This design was run with modified .lib files in place of the original ASAP7 PDK's. Gate delays, capacitances and power were changed (see the excerpt below), so these are not the results of the original ASAP7. The PDK's .lef, .gds and wire RC files are unchanged.

<file path="config.mk">
export PLATFORM = asap7
export DESIGN_NAME = booth_div
export DESIGN_NICKNAME = d
export VERILOG_FILES = /design/src/rtl/arith_defs_pkg.sv /design/src/rtl/booth_div_step.sv /design/src/rtl/booth_div.sv
export SDC_FILE = /design/constraint.sdc
export NUM_CORES = 1
export LEC_CHECK = 0
export BUFFER_PORTS_ARGS = -buffer_cell BUFx2_ASAP7_75t_R
export CAP_MARGIN = 20
export CORE_UTILIZATION = 45
export CORNER = TC
export DETAILED_ROUTE_END_ITERATION = 6
export PLACE_DENSITY = 0.65
export SYNTH_ARGS = -nofsm -noshare
export SYNTH_HDL_FRONTEND = slang
export SYNTH_SLANG_ARGS = --single-unit
export TC_NLDM_LIB_FILES = /design/modified/asap7sc7p5t_AO_RVT_TT_nldm_211120.lib /design/modified/asap7sc7p5t_INVBUF_RVT_TT_nldm_220122.lib /design/modified/asap7sc7p5t_OA_RVT_TT_nldm_211120.lib /design/modified/asap7sc7p5t_SIMPLE_RVT_TT_nldm_211120.lib /design/modified/asap7sc7p5t_SEQ_RVT_TT_nldm_220123.lib
export TNS_END_PERCENT = 100
</file>
<file path="constraint.sdc">
# times in ps, capacitances in fF
create_clock -name clk -period 430 [get_ports clk]
set_clock_uncertainty 20 [all_clocks]
set_input_delay 64.5 -clock clk [delete_from_list [all_inputs] [get_ports clk]]
set_output_delay 64.5 -clock clk [all_outputs]
set_load 1 [all_outputs]
</file>
<file path="src/rtl/arith_defs_pkg.sv">
// Shared arithmetic-datapath definitions: sequencer state encoding common to the
// sequential divider and Booth multiplier.
package arith_defs_pkg;

    typedef enum logic [1:0] {
        S_LOAD  = 2'd0,
        S_CALC  = 2'd1,
        S_DONE  = 2'd2,
        S_CLEAR = 2'd3
    } state_e;

    // Minimum counter width able to hold the value n.
    function automatic int unsigned cnt_bits(input int unsigned n);
        return (n < 2) ? 1 : $clog2(n + 1);
    endfunction

endpackage

</file>
<file path="src/rtl/booth_div_step.sv">
// One restoring-division iteration: shift in the next dividend bit, compare
// against the divisor and conditionally subtract.
module booth_div_step #(
    parameter int unsigned width = 8
) (
    input  logic [width:0]   rem,
    input  logic             quo_msb,
    input  logic [width-1:0] divisor,
    output logic [width:0]   rem_next,
    output logic             q_bit
);

    logic [width:0] shifted;
    logic [width:0] div_ext;

    always_comb begin
        shifted  = {rem[width-1:0], quo_msb};
        div_ext  = {1'b0, divisor};
        q_bit    = (shifted >= div_ext);
        rem_next = q_bit ? (shifted - div_ext) : shifted;
    end

endmodule

</file>
<file path="src/rtl/booth_div.sv">
// Sequential signed restoring divider, one quotient bit per cycle, with the
// en/done handshake shared with the Booth multiplier.
module booth_div
    import arith_defs_pkg::*;
#(
    parameter int unsigned width = 8
) (
    input  logic             clk,
    input  logic             rst_n,
    input  logic             en,
    input  logic [width-1:0] A,
    input  logic [width-1:0] B,
    output logic             done,
    output logic [width-1:0] Q,
    output logic [width-1:0] R,
    output logic             div_zero
);

    localparam int unsigned CntW = cnt_bits(width);

    state_e            state_q;
    logic [width-1:0]  mag_b_q;
    logic [width-1:0]  quo_q;
    logic [width:0]    rem_q;
    logic [CntW-1:0]   count_q;
    logic              sign_q_q;
    logic              sign_r_q;
    logic              bz_q;
    logic              done_q;
    logic [width-1:0]  q_out_q;
    logic [width-1:0]  r_out_q;
    logic              dz_q;

    logic [width-1:0]  a_mag;
    logic [width-1:0]  b_mag;
    logic [width:0]    rem_next;
    logic              q_bit;
    logic [width-1:0]  rem_low;

    always_comb begin
        a_mag   = A[width-1] ? (~A + 1'b1) : A;
        b_mag   = B[width-1] ? (~B + 1'b1) : B;
        // The remainder is always below |B|, so its low bits hold the full value.
        rem_low = rem_q[width-1:0];
    end

    booth_div_step #(
        .width (width)
    ) u_step (
        .rem      (rem_q),
        .quo_msb  (quo_q[width-1]),
        .divisor  (mag_b_q),
        .rem_next (rem_next),
        .q_bit    (q_bit)
    );

    always_ff @(posedge clk) begin
        if (!rst_n) begin
            state_q  <= S_LOAD;
            mag_b_q  <= '0;
            quo_q    <= '0;
            rem_q    <= '0;
            count_q  <= '0;
            sign_q_q <= 1'b0;
            sign_r_q <= 1'b0;
            bz_q     <= 1'b0;
            done_q   <= 1'b0;
            q_out_q  <= '0;
            r_out_q  <= '0;
            dz_q     <= 1'b0;
        end else if (en) begin
            unique case (state_q)
                S_LOAD: begin
                    mag_b_q  <= b_mag;
                    quo_q    <= a_mag;
                    sign_q_q <= A[width-1] ^ B[width-1];
                    sign_r_q <= A[width-1];
                    bz_q     <= (B == '0);
                    rem_q    <= '0;
                    count_q  <= '0;
                    state_q  <= S_CALC;
                end
                S_CALC: begin
                    rem_q   <= rem_next;
                    quo_q   <= {quo_q[width-2:0], q_bit};
                    count_q <= count_q + 1'b1;
                    if (count_q == CntW'(width - 1)) begin
                        state_q <= S_DONE;
                    end
                end
                S_DONE: begin
                    done_q  <= 1'b1;
                    // Divide by zero reports all-ones regardless of operand signs.
                    if (bz_q) begin
                        q_out_q <= '1;
                    end else begin
                        q_out_q <= sign_q_q ? (~quo_q + 1'b1) : quo_q;
                    end
                    r_out_q <= sign_r_q ? (~rem_low + 1'b1) : rem_low;
                    dz_q    <= bz_q;
                    state_q <= S_CLEAR;
                end
                S_CLEAR: begin
                    done_q  <= 1'b0;
                    state_q <= S_LOAD;
                end
                default: state_q <= S_LOAD;
            endcase
        end
    end

    assign done     = done_q;
    assign Q        = q_out_q;
    assign R        = r_out_q;
    assign div_zero = dz_q;

endmodule

</file>
<file path="asap7_excerpts/config.mk">
# Excerpt of asap7/config.mk
# The design's config.mk overrides what is set with ?=.
export DONT_USE_CELLS          = *x1p*_ASAP7* *xp*_ASAP7*
export DONT_USE_CELLS          += SDF* ICG*
export IO_PLACER_H             ?= M4
export IO_PLACER_V             ?= M5
export PLACE_DENSITY ?= 0.60
export MIN_ROUTING_LAYER       ?= M2
export MIN_CLK_ROUTING_LAYER   ?= M4
export MAX_ROUTING_LAYER       ?= M7
</file>
<file path="asap7_excerpts/tech.lef">
# Excerpt of asap7/lef/asap7_tech_1x_201209.lef
LAYER M1
  TYPE ROUTING ;
  DIRECTION VERTICAL ;
  PITCH 0.036 ;
  WIDTH 0.018 ;
END M1
LAYER M2
  TYPE ROUTING ;
  DIRECTION HORIZONTAL ;
  WIDTH 0.018 ;
  PITCH 0.045 0.036 ;
END M2
LAYER M3
  TYPE ROUTING ;
  DIRECTION VERTICAL ;
  PITCH 0.036 ;
  WIDTH 0.018 ;
END M3
LAYER M4
  TYPE ROUTING ;
  DIRECTION HORIZONTAL ;
  PITCH 0.048 ;
  WIDTH 0.024 ;
END M4
LAYER M5
  TYPE ROUTING ;
  DIRECTION VERTICAL ;
  PITCH 0.048 ;
  WIDTH 0.024 ;
END M5
LAYER M6
  TYPE ROUTING ;
  DIRECTION HORIZONTAL ;
  PITCH 0.064 ;
  WIDTH 0.032 ;
END M6
LAYER M7
  TYPE ROUTING ;
  DIRECTION VERTICAL ;
  PITCH 0.064 ;
  WIDTH 0.032 ;
  TYPE ROUTING ;
  DIRECTION VERTICAL ;
END M7
# Excerpt of asap7/lef/asap7sc7p5t_28_R_1x_220121a.lef
SITE asap7sc7p5t
  CLASS CORE ;
  SIZE 0.054 BY 0.270 ;
END asap7sc7p5t
</file>
<file path="asap7_excerpts/setRC.tcl">
# Excerpt of asap7/setRC.tcl
# kohm/um and fF/um, for estimates until the routed wires are extracted.
set_layer_rc -layer M2 -resistance 4.62311E-02 -capacitance 1.84542E-01
set_layer_rc -layer M3 -resistance 3.63251E-02 -capacitance 1.53955E-01
set_layer_rc -layer M4 -resistance 2.03083E-02 -capacitance 1.89434E-01
set_layer_rc -layer M5 -resistance 1.93005E-02 -capacitance 1.71593E-01
set_layer_rc -layer M6 -resistance 1.18619E-02 -capacitance 1.76146E-01
set_layer_rc -layer M7 -resistance 1.25311E-02 -capacitance 1.47030E-01
set_wire_rc -signal -resistance 3.23151E-02 -capacitance 1.73323E-01
set_wire_rc -clock -resistance 5.13971E-02 -capacitance 1.44549E-01
</file>
<file path="asap7_excerpts/modified/cells.lib">
/* modified .lib (not the original values) */
/* Excerpt of the modified library that the flow read. It holds, for a selection of cell families,
   the type with the most instances after synthesis of the first run. Some cells of the worst setup
   path after synthesis of the first run are included. Some of that path's arcs have their delay
   table, with only the index points near the path's slews and loads. Of an arc's conditions, only
   those that set its delay on the path are kept. The other tables are samples, cut to their first
   index points. All files have the units and conditions of the first. Everything else is left out.
   */
/* /design/modified/asap7sc7p5t_AO_RVT_TT_nldm_211120.lib (modified) */
library (asap7sc7p5t_AO_RVT_TT_nldm_211120) {
  delay_model : table_lookup;
  capacitive_load_unit (1,ff);
  leakage_power_unit : "1pW";
  time_unit : "1ps";
  voltage_unit : "1V";
  nom_voltage : 0.7;
  lu_table_template (delay_template_7x7_x1) {
    variable_1 : input_net_transition;
    variable_2 : total_output_net_capacitance;
  }
  cell (AO21x1_ASAP7_75t_R) {
    area : 0.08748;
    leakage_power () {
      value : 157.733;
    }
    pin (Y) {
      direction : output;
      function : "(A1 * A2) + (B)";
      timing () {
        related_pin : "A1";
        timing_sense : positive_unate;
        timing_type : combinational;
        cell_rise (delay_template_7x7_x1) {
          index_1 ("5, 10, 20");
          index_2 ("0.72, 1.44, 2.88");
          values ( \
            "11.4434, 13.6894, 17.7707", \
            "12.2038, 14.4487, 18.5263", \
            "13.6005, 15.8478, 19.9337" \
          );
        }
      }
    }
    pin (A1) {
      direction : input;
      capacitance : 0.589387;
    }
    pin (A2) {
      direction : input;
      capacitance : 0.604221;
    }
    pin (B) {
      direction : input;
      capacitance : 0.604981;
    }
  }
}
/* /design/modified/asap7sc7p5t_INVBUF_RVT_TT_nldm_220122.lib (modified) */
library (asap7sc7p5t_INVBUF_RVT_TT_nldm_211120) {
  lu_table_template (delay_template_7x7_x1) {
    variable_1 : input_net_transition;
    variable_2 : total_output_net_capacitance;
  }
  cell (BUFx2_ASAP7_75t_R) {
    area : 0.0729;
    leakage_power () {
      value : 107.777;
    }
    pin (Y) {
      direction : output;
      function : "A";
      timing () {
        related_pin : "A";
        timing_sense : positive_unate;
        timing_type : combinational;
        cell_rise (delay_template_7x7_x1) {
          index_1 ("5, 10");
          index_2 ("1.44, 2.88, 5.76");
          values ( \
            "13.8827, 16.6007, 21.4986", \
            "15.3399, 18.0009, 22.9885" \
          );
        }
      }
    }
    pin (A) {
      direction : input;
      capacitance : 0.496879;
    }
  }
  cell (INVx1_ASAP7_75t_R) {
    area : 0.04374;
    leakage_power () {
      value : 46.0429;
    }
    pin (Y) {
      direction : output;
      function : "!A";
      timing () {
        related_pin : "A";
        timing_sense : negative_unate;
        timing_type : combinational;
        cell_rise (delay_template_7x7_x1) {
          index_1 ("20, 40");
          index_2 ("1.44, 2.88");
          values ( \
            "15.574, 21.5879", \
            "21.1126, 28.8008" \
          );
        }
      }
    }
    pin (A) {
      direction : input;
      capacitance : 0.51454;
    }
  }
}
/* /design/modified/asap7sc7p5t_OA_RVT_TT_nldm_211120.lib (modified) */
library (asap7sc7p5t_OA_RVT_TT_nldm_211120) {
  lu_table_template (delay_template_7x7_x1) {
    variable_1 : input_net_transition;
    variable_2 : total_output_net_capacitance;
  }
  power_lut_template (power_template_7x7_x1) {
    variable_1 : input_transition_time;
    variable_2 : total_output_net_capacitance;
  }
  cell (OA211x2_ASAP7_75t_R) {
    area : 0.11664;
    leakage_power () {
      value : 110.912;
    }
    pin (Y) {
      direction : output;
      function : "(A1 * B * C) + (A2 * B * C)";
      timing () {
        related_pin : "A1";
        timing_sense : positive_unate;
        timing_type : combinational;
        cell_rise (delay_template_7x7_x1) {
          index_1 ("5, 10, 20");
          index_2 ("1.44, 2.88");
          values ( \
            "26.8307, 31.1006", \
            "28.2677, 32.5431", \
            "31.4244, 35.6842" \
          );
        }
      }
      internal_power () {
        related_pin : "C";
        when : "(!A1 * A2 * B)";
        rise_power (power_template_7x7_x1) {
          index_1 ("5, 10, 20");
          index_2 ("1.44, 2.88");
          values ( \
            "0.237186, 0.244977", \
            "0.234702, 0.242668", \
            "0.232933, 0.240288" \
          );
        }
      }
    }
    pin (A1) {
      direction : input;
      capacitance : 0.468568;
    }
    pin (A2) {
      direction : input;
      capacitance : 0.496232;
    }
    pin (B) {
      direction : input;
      capacitance : 0.37806;
    }
    pin (C) {
      direction : input;
      capacitance : 0.388276;
    }
  }
}
/* /design/modified/asap7sc7p5t_SIMPLE_RVT_TT_nldm_211120.lib (modified) */
library (asap7sc7p5t_SIMPLE_RVT_TT_nldm_211120) {
  lu_table_template (delay_template_7x7_x1) {
    variable_1 : input_net_transition;
    variable_2 : total_output_net_capacitance;
  }
  power_lut_template (power_template_7x7_x1) {
    variable_1 : input_transition_time;
    variable_2 : total_output_net_capacitance;
  }
  cell (AND2x2_ASAP7_75t_R) {
    area : 0.08748;
    pin (Y) {
      direction : output;
      function : "(A * B)";
      timing () {
        related_pin : "A";
        timing_sense : positive_unate;
        timing_type : combinational;
        cell_rise (delay_template_7x7_x1) {
          index_1 ("20, 40");
          index_2 ("1.44, 2.88, 5.76");
          values ( \
            "20.6265, 23.8314, 29.4335", \
            "24.0377, 27.2962, 32.9823" \
          );
        }
      }
    }
    pin (A) {
      direction : input;
      capacitance : 0.434993;
    }
    pin (B) {
      direction : input;
      capacitance : 0.47369;
    }
  }
  cell (AND3x1_ASAP7_75t_R) {
    area : 0.08748;
    leakage_power () {
      value : 82.6232;
    }
    pin (Y) {
      direction : output;
      function : "(A * B * C)";
    }
    pin (A) {
      direction : input;
      capacitance : 0.53078;
    }
    pin (B) {
      direction : input;
      capacitance : 0.497714;
    }
    pin (C) {
      direction : input;
      capacitance : 0.497061;
    }
  }
  cell (FAx1_ASAP7_75t_R) {
    area : 0.20412;
    pin (CON) {
      direction : output;
      function : "(!A * !B) + (!A * !CI) + (!B * !CI)";
      timing () {
        related_pin : "CI";
        timing_sense : negative_unate;
        timing_type : combinational;
        when : "(A * !B)";
        cell_fall (delay_template_7x7_x1) {
          index_1 ("5, 10, 20");
          index_2 ("0.72, 1.44, 2.88");
          values ( \
            "13.2694, 17.2873, 25.1729", \
            "14.8341, 18.8637, 26.7563", \
            "17.7522, 21.8072, 29.7887" \
          );
        }
      }
    }
    pin (SN) {
      direction : output;
      function : "(A * B * !CI) + (A * !B * CI) + (!A * B * CI) + (!A * !B * !CI)";
    }
    pin (A) {
      direction : input;
      capacitance : 1.51638;
    }
    pin (B) {
      direction : input;
      capacitance : 1.65727;
    }
    pin (CI) {
      direction : input;
      capacitance : 1.2404;
    }
  }
  cell (MAJx2_ASAP7_75t_R) {
    area : 0.13122;
    leakage_power () {
      value : 263.499;
    }
    pin (Y) {
      direction : output;
      function : "(A * B) + (A * C) + (B * C)";
      timing () {
        related_pin : "C";
        timing_sense : positive_unate;
        timing_type : combinational;
        when : "(!A * B)";
        cell_fall (delay_template_7x7_x1) {
          index_1 ("5, 10, 20, 40");
          index_2 ("1.44, 2.88");
          values ( \
            "25.4764, 28.8148", \
            "27.0038, 30.3461", \
            "29.7097, 33.0529", \
            "34.6125, 37.9451" \
          );
        }
      }
    }
    pin (A) {
      direction : input;
      capacitance : 0.496023;
    }
    pin (B) {
      direction : input;
      capacitance : 0.935999;
    }
    pin (C) {
      direction : input;
      capacitance : 0.795978;
    }
  }
  cell (NAND2x1_ASAP7_75t_R) {
    area : 0.08748;
    leakage_power () {
      value : 101.271;
    }
    pin (Y) {
      direction : output;
      function : "(!A) + (!B)";
      timing () {
        related_pin : "A";
        timing_sense : negative_unate;
        timing_type : combinational;
        cell_rise (delay_template_7x7_x1) {
          index_1 ("5, 10");
          index_2 ("0.72, 1.44, 2.88");
          values ( \
            "9.23562, 11.8738, 17.0193", \
            "10.7623, 13.4871, 18.6154" \
          );
        }
      }
    }
    pin (A) {
      direction : input;
      capacitance : 1.23773;
    }
    pin (B) {
      direction : input;
      capacitance : 1.23791;
    }
  }
  cell (NOR2x1_ASAP7_75t_R) {
    area : 0.08748;
    leakage_power () {
      value : 96.0135;
    }
    pin (Y) {
      direction : output;
      function : "(!A * !B)";
      timing () {
        related_pin : "A";
        timing_sense : negative_unate;
        timing_type : combinational;
        cell_rise (delay_template_7x7_x1) {
          index_1 ("5, 10");
          index_2 ("0.72, 1.44, 2.88");
          values ( \
            "10.4457, 13.6034, 19.8241", \
            "12.138, 15.3206, 21.5736" \
          );
        }
      }
    }
    pin (A) {
      direction : input;
      capacitance : 1.02139;
    }
    pin (B) {
      direction : input;
      capacitance : 1.03752;
    }
  }
  cell (OR3x1_ASAP7_75t_R) {
    area : 0.08748;
    leakage_power () {
      value : 97.7986;
    }
    pin (Y) {
      direction : output;
      function : "(A) + (B) + (C)";
      timing () {
        related_pin : "A";
        timing_sense : positive_unate;
        timing_type : combinational;
        cell_rise (delay_template_7x7_x1) {
          index_1 ("5, 10, 20");
          index_2 ("0.72, 1.44");
          values ( \
            "11.5751, 14.2375", \
            "13.0329, 15.6904", \
            "15.5342, 18.1981" \
          );
        }
      }
    }
    pin (A) {
      direction : input;
      capacitance : 0.591509;
    }
    pin (B) {
      direction : input;
      capacitance : 0.553062;
    }
    pin (C) {
      direction : input;
      capacitance : 0.553348;
    }
  }
  cell (XNOR2x2_ASAP7_75t_R) {
    area : 0.16038;
    leakage_power () {
      value : 264.921;
    }
    pin (Y) {
      direction : output;
      function : "(A * B) + (!A * !B)";
      internal_power () {
        related_pin : "B";
        when : "!A";
        rise_power (power_template_7x7_x1) {
          index_1 ("5, 10");
          index_2 ("1.44, 2.88");
          values ( \
            "0.714949, 0.726392", \
            "0.709169, 0.720138" \
          );
        }
      }
    }
    pin (A) {
      direction : input;
      capacitance : 1.18664;
    }
    pin (B) {
      direction : input;
      capacitance : 1.14722;
    }
  }
  cell (XOR2x2_ASAP7_75t_R) {
    area : 0.16038;
    pin (Y) {
      direction : output;
      function : "(A * !B) + (!A * B)";
      timing () {
        related_pin : "B";
        timing_sense : negative_unate;
        timing_type : combinational;
        when : "A";
        cell_rise (delay_template_7x7_x1) {
          index_1 ("5, 10, 20, 40");
          index_2 ("1.44, 2.88");
          values ( \
            "29.2811, 32.6923", \
            "30.8474, 34.2589", \
            "33.9655, 37.3766", \
            "39.2541, 42.7244" \
          );
        }
      }
    }
    pin (A) {
      direction : input;
      capacitance : 1.12342;
    }
    pin (B) {
      direction : input;
      capacitance : 1.18588;
    }
  }
}
/* /design/modified/asap7sc7p5t_SEQ_RVT_TT_nldm_220123.lib (modified) */
library (asap7sc7p5t_SEQ_RVT_TT_nldm_220123) {
  lu_table_template (delay_template_7x7) {
    variable_1 : input_net_transition;
    variable_2 : total_output_net_capacitance;
  }
  power_lut_template (passive_power_template_7x1) {
    variable_1 : input_transition_time;
  }
  cell (DFFHQNx1_ASAP7_75t_R) {
    area : 0.2916;
    leakage_power () {
      value : 160.816;
    }
    pin (QN) {
      direction : output;
      function : "IQN";
      timing () {
        related_pin : "CLK";
        timing_sense : non_unate;
        timing_type : rising_edge;
        cell_fall (delay_template_7x7) {
          index_1 ("5, 10, 20");
          index_2 ("0.72, 1.44, 2.88, 5.76");
          values ( \
            "40.4029, 45.0599, 52.461, 63.5204", \
            "41.9504, 46.6062, 54.008, 65.0677", \
            "44.862, 49.5191, 56.9193, 67.9818" \
          );
        }
      }
    }
    pin (CLK) {
      direction : input;
      capacitance : 0.588673;
      internal_power () {
        when : "(!D * !QN)";
        fall_power (passive_power_template_7x1) {
          index_1 ("5, 10");
          values ( \
            "0.734511, 0.730118" \
          );
        }
      }
    }
    pin (D) {
      direction : input;
      capacitance : 0.692939;
    }
    ff (IQN,IQNN) {
      clocked_on : "CLK";
      next_state : "!D";
    }
  }
}
</file>
The following results are with the modified .lib, not the original.
=== The excerpt's cells in the synthesized netlist of the first run ===
{| class="wikitable"
|+ Instances and area
! cell !! count !! area of all instances (µm²)
|-
| DFFHQNx1 || 51 || 14.872
|-
| BUFx2 || 45 || 3.280
|-
| INVx1 || 38 || 1.662
|-
| XNOR2x2 || 30 || 4.811
|-
| OA211x2 || 29 || 3.383
|-
| NAND2x1 || 25 || 2.187
|-
| AND3x1 || 18 || 1.575
|-
| AO21x1 || 16 || 1.400
|-
| AND2x2 || 15 || 1.312
|-
| OR3x1 || 14 || 1.225
|-
| XOR2x2 || 11 || 1.764
|-
| NOR2x1 || 8 || 0.700
|-
| MAJx2 || 4 || 0.525
|-
| FAx1 || 1 || 0.204
|-
| other types (21) || 87 || 9.914
|-
| total || 392 || 48.814
|}

=== Cell delays on the worst setup path before layout of the first run ===
No wires, ideal clock.

* Path type: register to register
* Launch clock arrival: 0.0 ps

{| class="wikitable"
|+ Arc by arc
! cell !! arc !! transitions !! slew at the input (ps) !! load (fF) !! cell delay (ps)
|-
| DFFHQNx1 || CLK->QN || rise->fall || 0.0 || 2.31 || 48.0
|-
| INVx1 || A->Y || fall->rise || 27.6 || 2.07 || 20.6
|-
| AND2x2 || A->Y || rise->rise || 25.2 || 1.24 || 21.1
|-
| FAx1 || CI->CON || rise->fall || 10.0 || 1.92 || 21.5
|-
| MAJx2 || C->Y || fall->fall || 36.8 || 0.80 || 32.3
|-
| MAJx2 || C->Y || fall->fall || 9.5 || 1.81 || 27.7
|-
| MAJx2 || C->Y || fall->fall || 13.3 || 0.80 || 26.4
|-
| MAJx2 || C->Y || fall->fall || 10.0 || 1.18 || 26.4
|-
| XOR2x2 || B->Y || fall->rise || 11.1 || 0.59 || 29.2
|-
| AO21x1 || A1->Y || rise->rise || 8.2 || 0.69 || 11.8
|}

* Arrival time: 264.9 ps
* Data required time: 396.4 ps
* Slack: 131.5 ps

The following results are with the modified .lib, not the original.
==> flow_summary.yaml, run 1 <==
status:
  outcome: "finished clean"
place:
  hpwl_um: 623
  dpl_cell_area_um2: 49.6
  gp_congestion: 0.526
  portBuffers: 36
timing:
  setup_viol: 0
  hold_viol: 0
  min_period_ps: 322
  tightest_slew_ps: 148
  finalMaxSlewViolations: 0
  clock.fmax_mhz: 3110
  rsz0062_at_grt: "false"
  slew_headroom_pct: 53.7
  finalSetupTns_ps: 0
  finalCritPeriodShare_pct: 74.9
logic_synthesis:
  synth_area_leaders: "DFFHQNx1, XNOR2x2, OA211x2, BUFx2, OA21x2"
  yosysTopAreaCellShare_pct: 30.5
  synthDistinctLibCells: 35
  yosys-top-cells-count: "DFFHQNx1, BUFx2, INVx1, XNOR2x2, OA211x2"
  syn-cell-area_um2: 48.8
  avgSynthCellArea_um2: 0.125
  synth_fp_nets: 412
  synthCells: 392
  ys.flop_type: "DFFHQNx1"
  ys_seq_area_share_pct: 30.5
  yosysWarnings: 1
  yosysMostFrequentCell: "DFFHQNx1"
  ys_seq_elements: 51
  synth-async-reset-ratio_pct: 0
  yosysTopAreaCell: "DFFHQNx1"
die:
  design.die.area_um2: 154
  initial_utilization_pct: 45.9
  num_rows: 38
  core_area_um2: 106
  die_y_um: 12.4
  boundaryPins: 37
  die_w_um: 12.4
final_layout:
  layout.nets: 404
  syn2layout_area_growth_pct: 3.17
  final_util_pct: 47.3
  num_antenna_cells: 0
  drive_gt1_share_pct: 44.3
  design_area_um2: 50.4
setup_path:
  arrival_ps: 341
  cp-start-kind: "flip-flop"
  path_common_cell: "MAJx2"
  end_kind: "flip-flop"
  critical_path_class: "flip-flop to flip-flop"
  max_stage_delay_ps: 80
  cp_max_fo: 6
  required_ps: 449
  cp_slowest_cell: "DFFHQNx1"
  crit_path_cell_trace: "AND2x2 -> FAx1 -> MAJx2 -> MAJx2 -> MAJx2 -> MAJx2 -> XOR2x2 -> AO21x1"
pwr:
  leakage_uw: 0.0395
  p_per_area_nw_per_um2: 7710
  vdd_drop_max_mv: 2.38
min_path:
  min-delay-path-class: "input port to flip-flop"
detailed_routing:
  routed_via_density: 6.80
  totalWireLength_um: 806
  first_pass_iters: 3
  drcViolationCount: 0
  routedWlPerCell_um: 1.75
  m4_length_um: 66
  drtAntennaViolNets: 0
  wl_m2_um: 358
  wl_m3_um: 364
  drt-initial-drc-count: 81
  vias: 3130
clock_tree:
  tritoncts: "done"
  cts-htree-levels: 2
  clk_pin_slew_ps: 44
  cts.repair.resized: 0
  clk_latency_ps: 49
  cts_made_buffers: 5
  root_buffer: "BUFx2"
  cts_setup_buffers: 0
  cts_num_sinks: 51
  hold_buffers: 0
  clockBufferDepth: 2
run:
  maxCapViolCount: 0
grt:
  grt_pass1_vias: 2946
  grt-ovfl-total: 0
  grt_pass1_wl_mm: 1.34
  grt_util_all_layers_pct: 6.56
  grt_max_degree: 53
layer usage:
metal  global-route usage, %  vias up  share of wire [%]
M7                         0        -                  0
M6                         0        0                  0
M5                      1.42        0                2.1
M4                      1.97       21                8.2
M3                      12.7      133                 45
M2                      15.9     1696                 44
M1                         -     1280                  -
through the flow:
stage / std cells / power, uW / setup WS (ps) / hold WS, ps
5_1_grt: 460 / 397 / 103 / 25.1
6_report: 460 / 388 / 108 / 25.4
2_1_floorplan: 392 / 323 / 132 / 36.2
3_5_place_dp: 453 / 329 / 114 / 41.7
4_1_cts: 460 / 389 / 108 / 25.1
3_3_place_gp: 453 / 329 / 119 / 41.9
where the power goes:
part           total [uW]  switching (uW)  leakage [uW]  internal [uW]
clock network        67.0            53.1      0.000520           13.9
registers             200            11.4       0.00792            189
logic                 121            48.0        0.0311           73.3
total                 388             112        0.0395            276
logic make-up after synthesis:
family	Yosys count	share of synthesized area, %
buffers and inverters	92	12.2
AOI/OAI and AO/OA	98	22.5
DFF	51	30.5
xor gates and xnor gates	42	13.8
and+or+nand+nor	104	19.5
adders and majority gates	5	1.49
registers in the layout, indices dropped and copies added, names as in the netlist:
name      flops
mag_b_q       8
div_zero      1
state_q       2
rem_q         8
sign_q_q      1
done          1
quo_q         8
Q             8
count_q       4
bz_q          1
sign_r_q      1
R             8
worst max-delay path, delay by kind of cell (launching register included):
family / cells / cell delay (ps)
adder cells (fa/ha/maj): 5 / 138
AND/OR/NAND/NOR: 1 / 30
XOR/XNOR: 1 / 30
flip-flops: 1 / 80
AO/OA/AOI/OAI: 1 / 13
final cells by class:
class | count | area [um^2]
Timing Repair Buffer | 36 | 2.62
Clock buffer | 5 | 0.365
Sequential cell | 51 | 14.9
Inverter | 41 | 1.84
Fill cell | 584 | 56.0
Tap cell | 76 | 2.22
Multi-Input combinational cell | 249 | 28.0
Clock inverter | 2 | 0.437
final timing paths:
kind | endpoint | slack (ps) | startpoint | cells after the start
min reg2reg | rem_q[7] | 41 | rem_q[7] | 1
min | mag_b_q[0] | 25 | B[0] | 2
max | rem_q[6] | 108 | quo_q[7] | 8
max reg2reg | rem_q[6] | 108 | quo_q[7] | 8
layout by cell type (no fill, tap or decap), drive strengths merged, types with 4 or more instances in the layout:
master	Yosys	final
DFFHQN	51	51
INV	41	42
BUF	51	41
XNOR2	31	31
OA211	29	29
NAND2	25	25
OA21	25	25
AND3	20	20
AO21	16	16
AND2	15	15
OR3	14	14
XOR2	11	11
NOR2	8	8
AND4	8	8
OR2	8	8
OAI21	6	6
AOI22	5	5
AO32	5	5
MAJ	4	4
Power figures use the tool's default switching activity.
==> inputs of run 2 (changes only) <==
--- a/config.mk
+++ b/config.mk
@@ -10,7 +10,7 @@
 export CORE_UTILIZATION = 45
 export CORNER = TC
 export DETAILED_ROUTE_END_ITERATION = 6
-export PLACE_DENSITY = 0.65
+export PLACE_DENSITY = 0.68
 export SYNTH_ARGS = -nofsm -noshare
 export SYNTH_HDL_FRONTEND = slang
 export SYNTH_SLANG_ARGS = --single-unit
==> constraint.sdc (replaced) <==
# times in ps, capacitances in fF
create_clock -name clk -period 281 [get_ports clk]
set_clock_uncertainty 20 [all_clocks]
set_input_delay 42.15 -clock clk [delete_from_list [all_inputs] [get_ports clk]]
set_output_delay 42.15 -clock clk [all_outputs]
set_load 1 [all_outputs]
The following results are with the modified .lib, not the original.
==> flow_summary.yaml, run 2 (synthesis gave the netlist of run 1 again) <==
grt:
  grt_pass1_vias: 3151
  grt-ovfl-total: 0
  grt_util_all_layers_pct: 6.84
  grt_pass1_wl_mm: 1.38
  grt_max_degree: 28
final_layout:
  syn2layout_area_growth_pct: 11.1
  design_area_um2: 54.3
  mostFrequentLayoutCell: "DFFHQNx1"
  layout.nets: 449
  num_antenna_cells: 0
  final_util_pct: 51.0
  drive_gt1_share_pct: 51.0
  multi_input_area_um2: 28.0
  fill_cells: 558
  seq_area_um2: 14.9
  layout_common_cells: "DFFHQNx1, BUFx3, BUFx2"
timing:
  min_period_ps: 283
  tightest_slew_ps: 77.4
  worst_slack_ps: -2.39
  clock.fmax_mhz: 3530
  whs_ps: 1.29
  finalCritPeriodShare_pct: 101
  slew_headroom_pct: 75.8
  finalMaxSlewViolations: 0
  setup_viol: 2
  hold_viol: 0
  rsz0062_at_grt: "true"
setup_path:
  cp_slowest_cell: "DFFHQNx1"
  arrival_ps: 306
  cp_max_fo: 7
  r2r_start: "rem_q[5]"
  worstRegToRegCells: 7
  critical_path_class: "flip-flop to flip-flop"
  crit_cells: 7
  end_kind: "flip-flop"
  r2r_end: "rem_q[1]"
  crit_path_cell_trace: "XNOR2x2 -> OA211x2 -> NAND3x1 -> AO21x2 -> AND2x2 -> AND4x1 -> OR3x1"
  required_ps: 303
  max_stage_delay_ps: 66
  cp_num_buf_inv: 0
  r2r_setup_slack_ps: -2
  crit_family: "simple AND/OR/NAND/NOR gates"
  cp-start-kind: "flip-flop"
clock_tree:
  root_buffer: "BUFx2"
  cts_num_sinks: 51
  clk_pin_slew_ps: 46
  clockBufferDepth: 2
  hold_buffers: 0
  clk_latency_ps: 50
  tritoncts: "done"
  cts_made_buffers: 5
  cts-htree-levels: 2
min_path:
  hold-path-endpoint: "mag_b_q[0]"
  hp-start: "B[0]"
  whs_path_depth: 2
  min-delay-path-class: "input port to flip-flop"
die:
  initial_utilization_pct: 45.9
  die_w_um: 12.4
  core_area_um2: 106
  num_rows: 38
  boundaryPins: 37
  design.die.area_um2: 154
  die_y_um: 12.4
detailed_routing:
  drcViolationCount: 0
  first_pass_iters: 4
  drt-initial-drc-count: 64
  vias: 3302
  routedWlPerCell_um: 1.66
  drtAntennaViolNets: 0
  routed_via_density: 6.54
  totalWireLength_um: 838
place:
  pre_cts_slack_ps: 0.884
  hpwl_um: 681
  dpl_cell_area_um2: 53.2
  gp_congestion: 0.550
  portBuffers: 36
status:
  violations: "negative setup slack"
  outcome: "finished with violations"
pwr:
  p_per_area_nw_per_um2: 11400
  vdd_drop_max_mv: 3.82
  leakage_uw: 0.0455
run:
  maxCapViolCount: 0
==> run 2: worst max-delay path by stage <==
stage	from	to	slack, ps
after floorplan	mag_b_q[0]	rem_q[6]	-10
after detailed placement	mag_b_q[0]	rem_q[6]	0.9
after global placement	mag_b_q[0]	rem_q[6]	3
final	rem_q[5]	rem_q[1]	-2
after CTS	mag_b_q[0]	rem_q[6]	-2
after global routing	mag_b_q[0]	rem_q[6]	-6
==> run 2: stage by stage <==
step                total power (uW)  std cells  TNS [ps]
finish                           616        505     -2.46
global route                     631        505     -19.2
CTS                              617        503     -2.02
detailed placement               523        493         0
global placement                 522        493         0
floorplan                        496        392     -16.2
==> run 2: layout make-up <==
type / instances / share of cell area, %
Inverter: 41 / 3.44
Timing Repair Buffer: 81 / 12.3
Multi-Input combinational cell: 249 / 51.7
Tap cell: 76 / 4.08
Sequential cell: 51 / 27.4
Clock buffer: 5 / 0.672
Clock inverter: 2 / 0.403
==> run 2: repair_timing <==
action / 4_1_cts / 5_1_grt
setup endpoints to repair: 3 / 7
cloned: 0 / 0
gates resized for setup: 0 / 1
setup buffers: 3 / 2
pin swaps: 4 / 2
==> run 2: power by group <==
| group | total [uW] | switching [uW] | internal, uW |
|---|---|---|---|
| Clock | 102 | 81.1 | 21.1 |
| Combinational | 216 | 86.3 | 130 |
| Sequential | 298 | 9.59 | 288 |
==> run 2: metal layers <==
layer	track usage [%]	wire (um)	up-vias
M1	-	-	1370
M2	15.5	345	1762
M3	14.3	405	148
M4	1.76	65	22
M5	1.55	22	0
M6	0	0	0
M7	0	0	-
==> inputs of run 3 (changes only) <==
--- a/config.mk
+++ b/config.mk
@@ -7,10 +7,10 @@
 export LEC_CHECK = 0
 export BUFFER_PORTS_ARGS = -buffer_cell BUFx2_ASAP7_75t_R
 export CAP_MARGIN = 20
-export CORE_UTILIZATION = 45
+export CORE_UTILIZATION = 60
 export CORNER = TC
 export DETAILED_ROUTE_END_ITERATION = 6
-export PLACE_DENSITY = 0.68
+export PLACE_DENSITY = 0.82
 export SYNTH_ARGS = -nofsm -noshare
 export SYNTH_HDL_FRONTEND = slang
 export SYNTH_SLANG_ARGS = --single-unit
==> constraint.sdc (replaced) <==
# times in ps, capacitances in fF
create_clock -name clk -period 305 [get_ports clk]
set_clock_uncertainty 20 [all_clocks]
set_input_delay 45.75 -clock clk [delete_from_list [all_inputs] [get_ports clk]]
set_output_delay 45.75 -clock clk [all_outputs]
set_load 1 [all_outputs]
The following results are with the modified .lib, not the original.
==> flow_summary.yaml, run 3 (synthesis gave the netlist of run 1 again) <==
setup_path:
  required_ps: 325
  r2r_start: "mag_b_q[0]"
  arrival_ps: 314
  worstRegToRegCells: 9
  r2r_end: "rem_q[6]"
  cp_max_fo: 2
  r2r_setup_slack_ps: 11
  cp-start-kind: "flip-flop"
  critical_path_class: "flip-flop to flip-flop"
  end_kind: "flip-flop"
clock_tree:
  tritoncts: "done"
  cts_setup_buffers: 0
  clockBufferDepth: 2
  root_buffer: "BUFx2"
  cts-htree-levels: 2
  clk_pin_slew_ps: 42
  cts_num_sinks: 51
  clk_latency_ps: 50
  hold_buffers: 0
  cts.repair.resized: 0
  cts_made_buffers: 5
pwr:
  leakage_uw: 0.0429
  p_per_area_nw_per_um2: 10800
  total_power_uw: 563
  vdd_drop_max_mv: 3.68
timing:
  hold_viol: 0
  finalSetupTns_ps: 0
  slew_headroom_pct: 72.4
  min_period_ps: 294
  clock.fmax_mhz: 3400
  rsz0062_at_grt: "false"
  worst_slack_ps: 11.0
  setup_viol: 0
  finalCritPeriodShare_pct: 96.4
  finalMaxSlewViolations: 0
  tightest_slew_ps: 88.2
final_layout:
  fill_cells: 441
  layout_common_cells: "DFFHQNx1, BUFx2, INVx1"
  instances_no_fill: 478
  mostFrequentLayoutCell: "DFFHQNx1"
  num_antenna_cells: 0
  drive_gt1_share_pct: 48.1
  syn2layout_area_growth_pct: 7.29
  layout.nets: 431
die:
  die_w_um: 11.0
  design.die.area_um2: 121
  die_y_um: 11.0
  boundaryPins: 37
  num_rows: 33
  core_area_um2: 79.9
  initial_utilization_pct: 61.1
detailed_routing:
  routedWlPerCell_um: 1.63
  m4_length_um: 67
  wl_m2_um: 300
  first_pass_iters: 3
  vias: 3205
  routed_via_density: 6.71
  drt-initial-drc-count: 69
  drcViolationCount: 0
  wl_m3_um: 392
  totalWireLength_um: 780
  drtAntennaViolNets: 0
place:
  gp_congestion: 0.539
  hpwl_um: 635
  portBuffers: 36
  dp_cells: 470
  pre_cts_slack_ps: 16.5
grt:
  grt_pass1_vias: 2996
  grt_util_all_layers_pct: 8.04
  grt_max_degree: 36
  grt-ovfl-total: 0
  grt_pass1_wl_mm: 1.29
run:
  maxCapViolCount: 0
min_path:
  hp-start: "B[0]"
  hold-path-endpoint: "mag_b_q[0]"
  whs_path_depth: 2
  min-delay-path-class: "input port to flip-flop"
status:
  outcome: "finished clean"
## run 3: worst max-delay path: stages, from the launching register on
cell      delay, ps
DFFHQNx1         54
INVx1            14
AND2x2           20
FAx1             22
MAJx2            33
MAJx2            28
MAJx2            27
MAJx2            26
XOR2x2           29
AO21x1           12
## run 3: power by group
group	switching [uW]	leakage, uW	internal, uW
Clock	74.5	0.000621	25.0
Combinational	76.7	0.0344	112
Sequential	9.17	0.00792	266
Total	160	0.0429	403
## run 3: cell type report
cell class / count / area (um^2) / share of cell area [%]
Sequential cell: 51 / 14.9 / 28.4
Clock buffer: 6 / 0.481 / 0.919
Tap cell: 66 / 1.92 / 3.67
Inverter: 41 / 1.84 / 3.51
Clock inverter: 2 / 0.204 / 0.390
Multi-Input combinational cell: 249 / 28.0 / 53.5
Timing Repair Buffer: 63 / 5.04 / 9.63
## run 3: worst max-delay path by stage
stage / start / endpoint / slack [ps] / depth (start not counted)
finish: mag_b_q[0] / rem_q[6] / 11 / 9
global route: mag_b_q[1] / rem_q[6] / 3 / 8
CTS: mag_b_q[0] / rem_q[6] / 10 / 9
detailed placement: mag_b_q[0] / rem_q[6] / 16 / 9
global placement: mag_b_q[0] / rem_q[6] / 19 / 9
floorplan: mag_b_q[0] / rem_q[6] / 7 / 9
## run 3: through the flow
| stage | hold slack [ps] | utilization [%] | cell area, um^2 |
|---|---|---|---|
| 4_1_cts | 5.13 | 65.6 | 52.4 |
| 2_1_floorplan | 36.0 | - | 48.8 |
| 3_3_place_gp | 39.9 | 64.7 | 51.7 |
| 5_1_grt | 3.28 | 65.6 | 52.4 |
| 6_report | 6.25 | 65.6 | 52.4 |
| 3_5_place_dp | 40.9 | 64.7 | 51.7 |
## run 3: layer usage
metal,GRT usage (%),vias up,share of wire [%]
M7,0,-,0
M6,0,0,0
M5,2.49,0,2.6
M4,2.07,19,8.6
M3,17.1,133,50
M2,17.3,1717,38
M1,-,1336,-
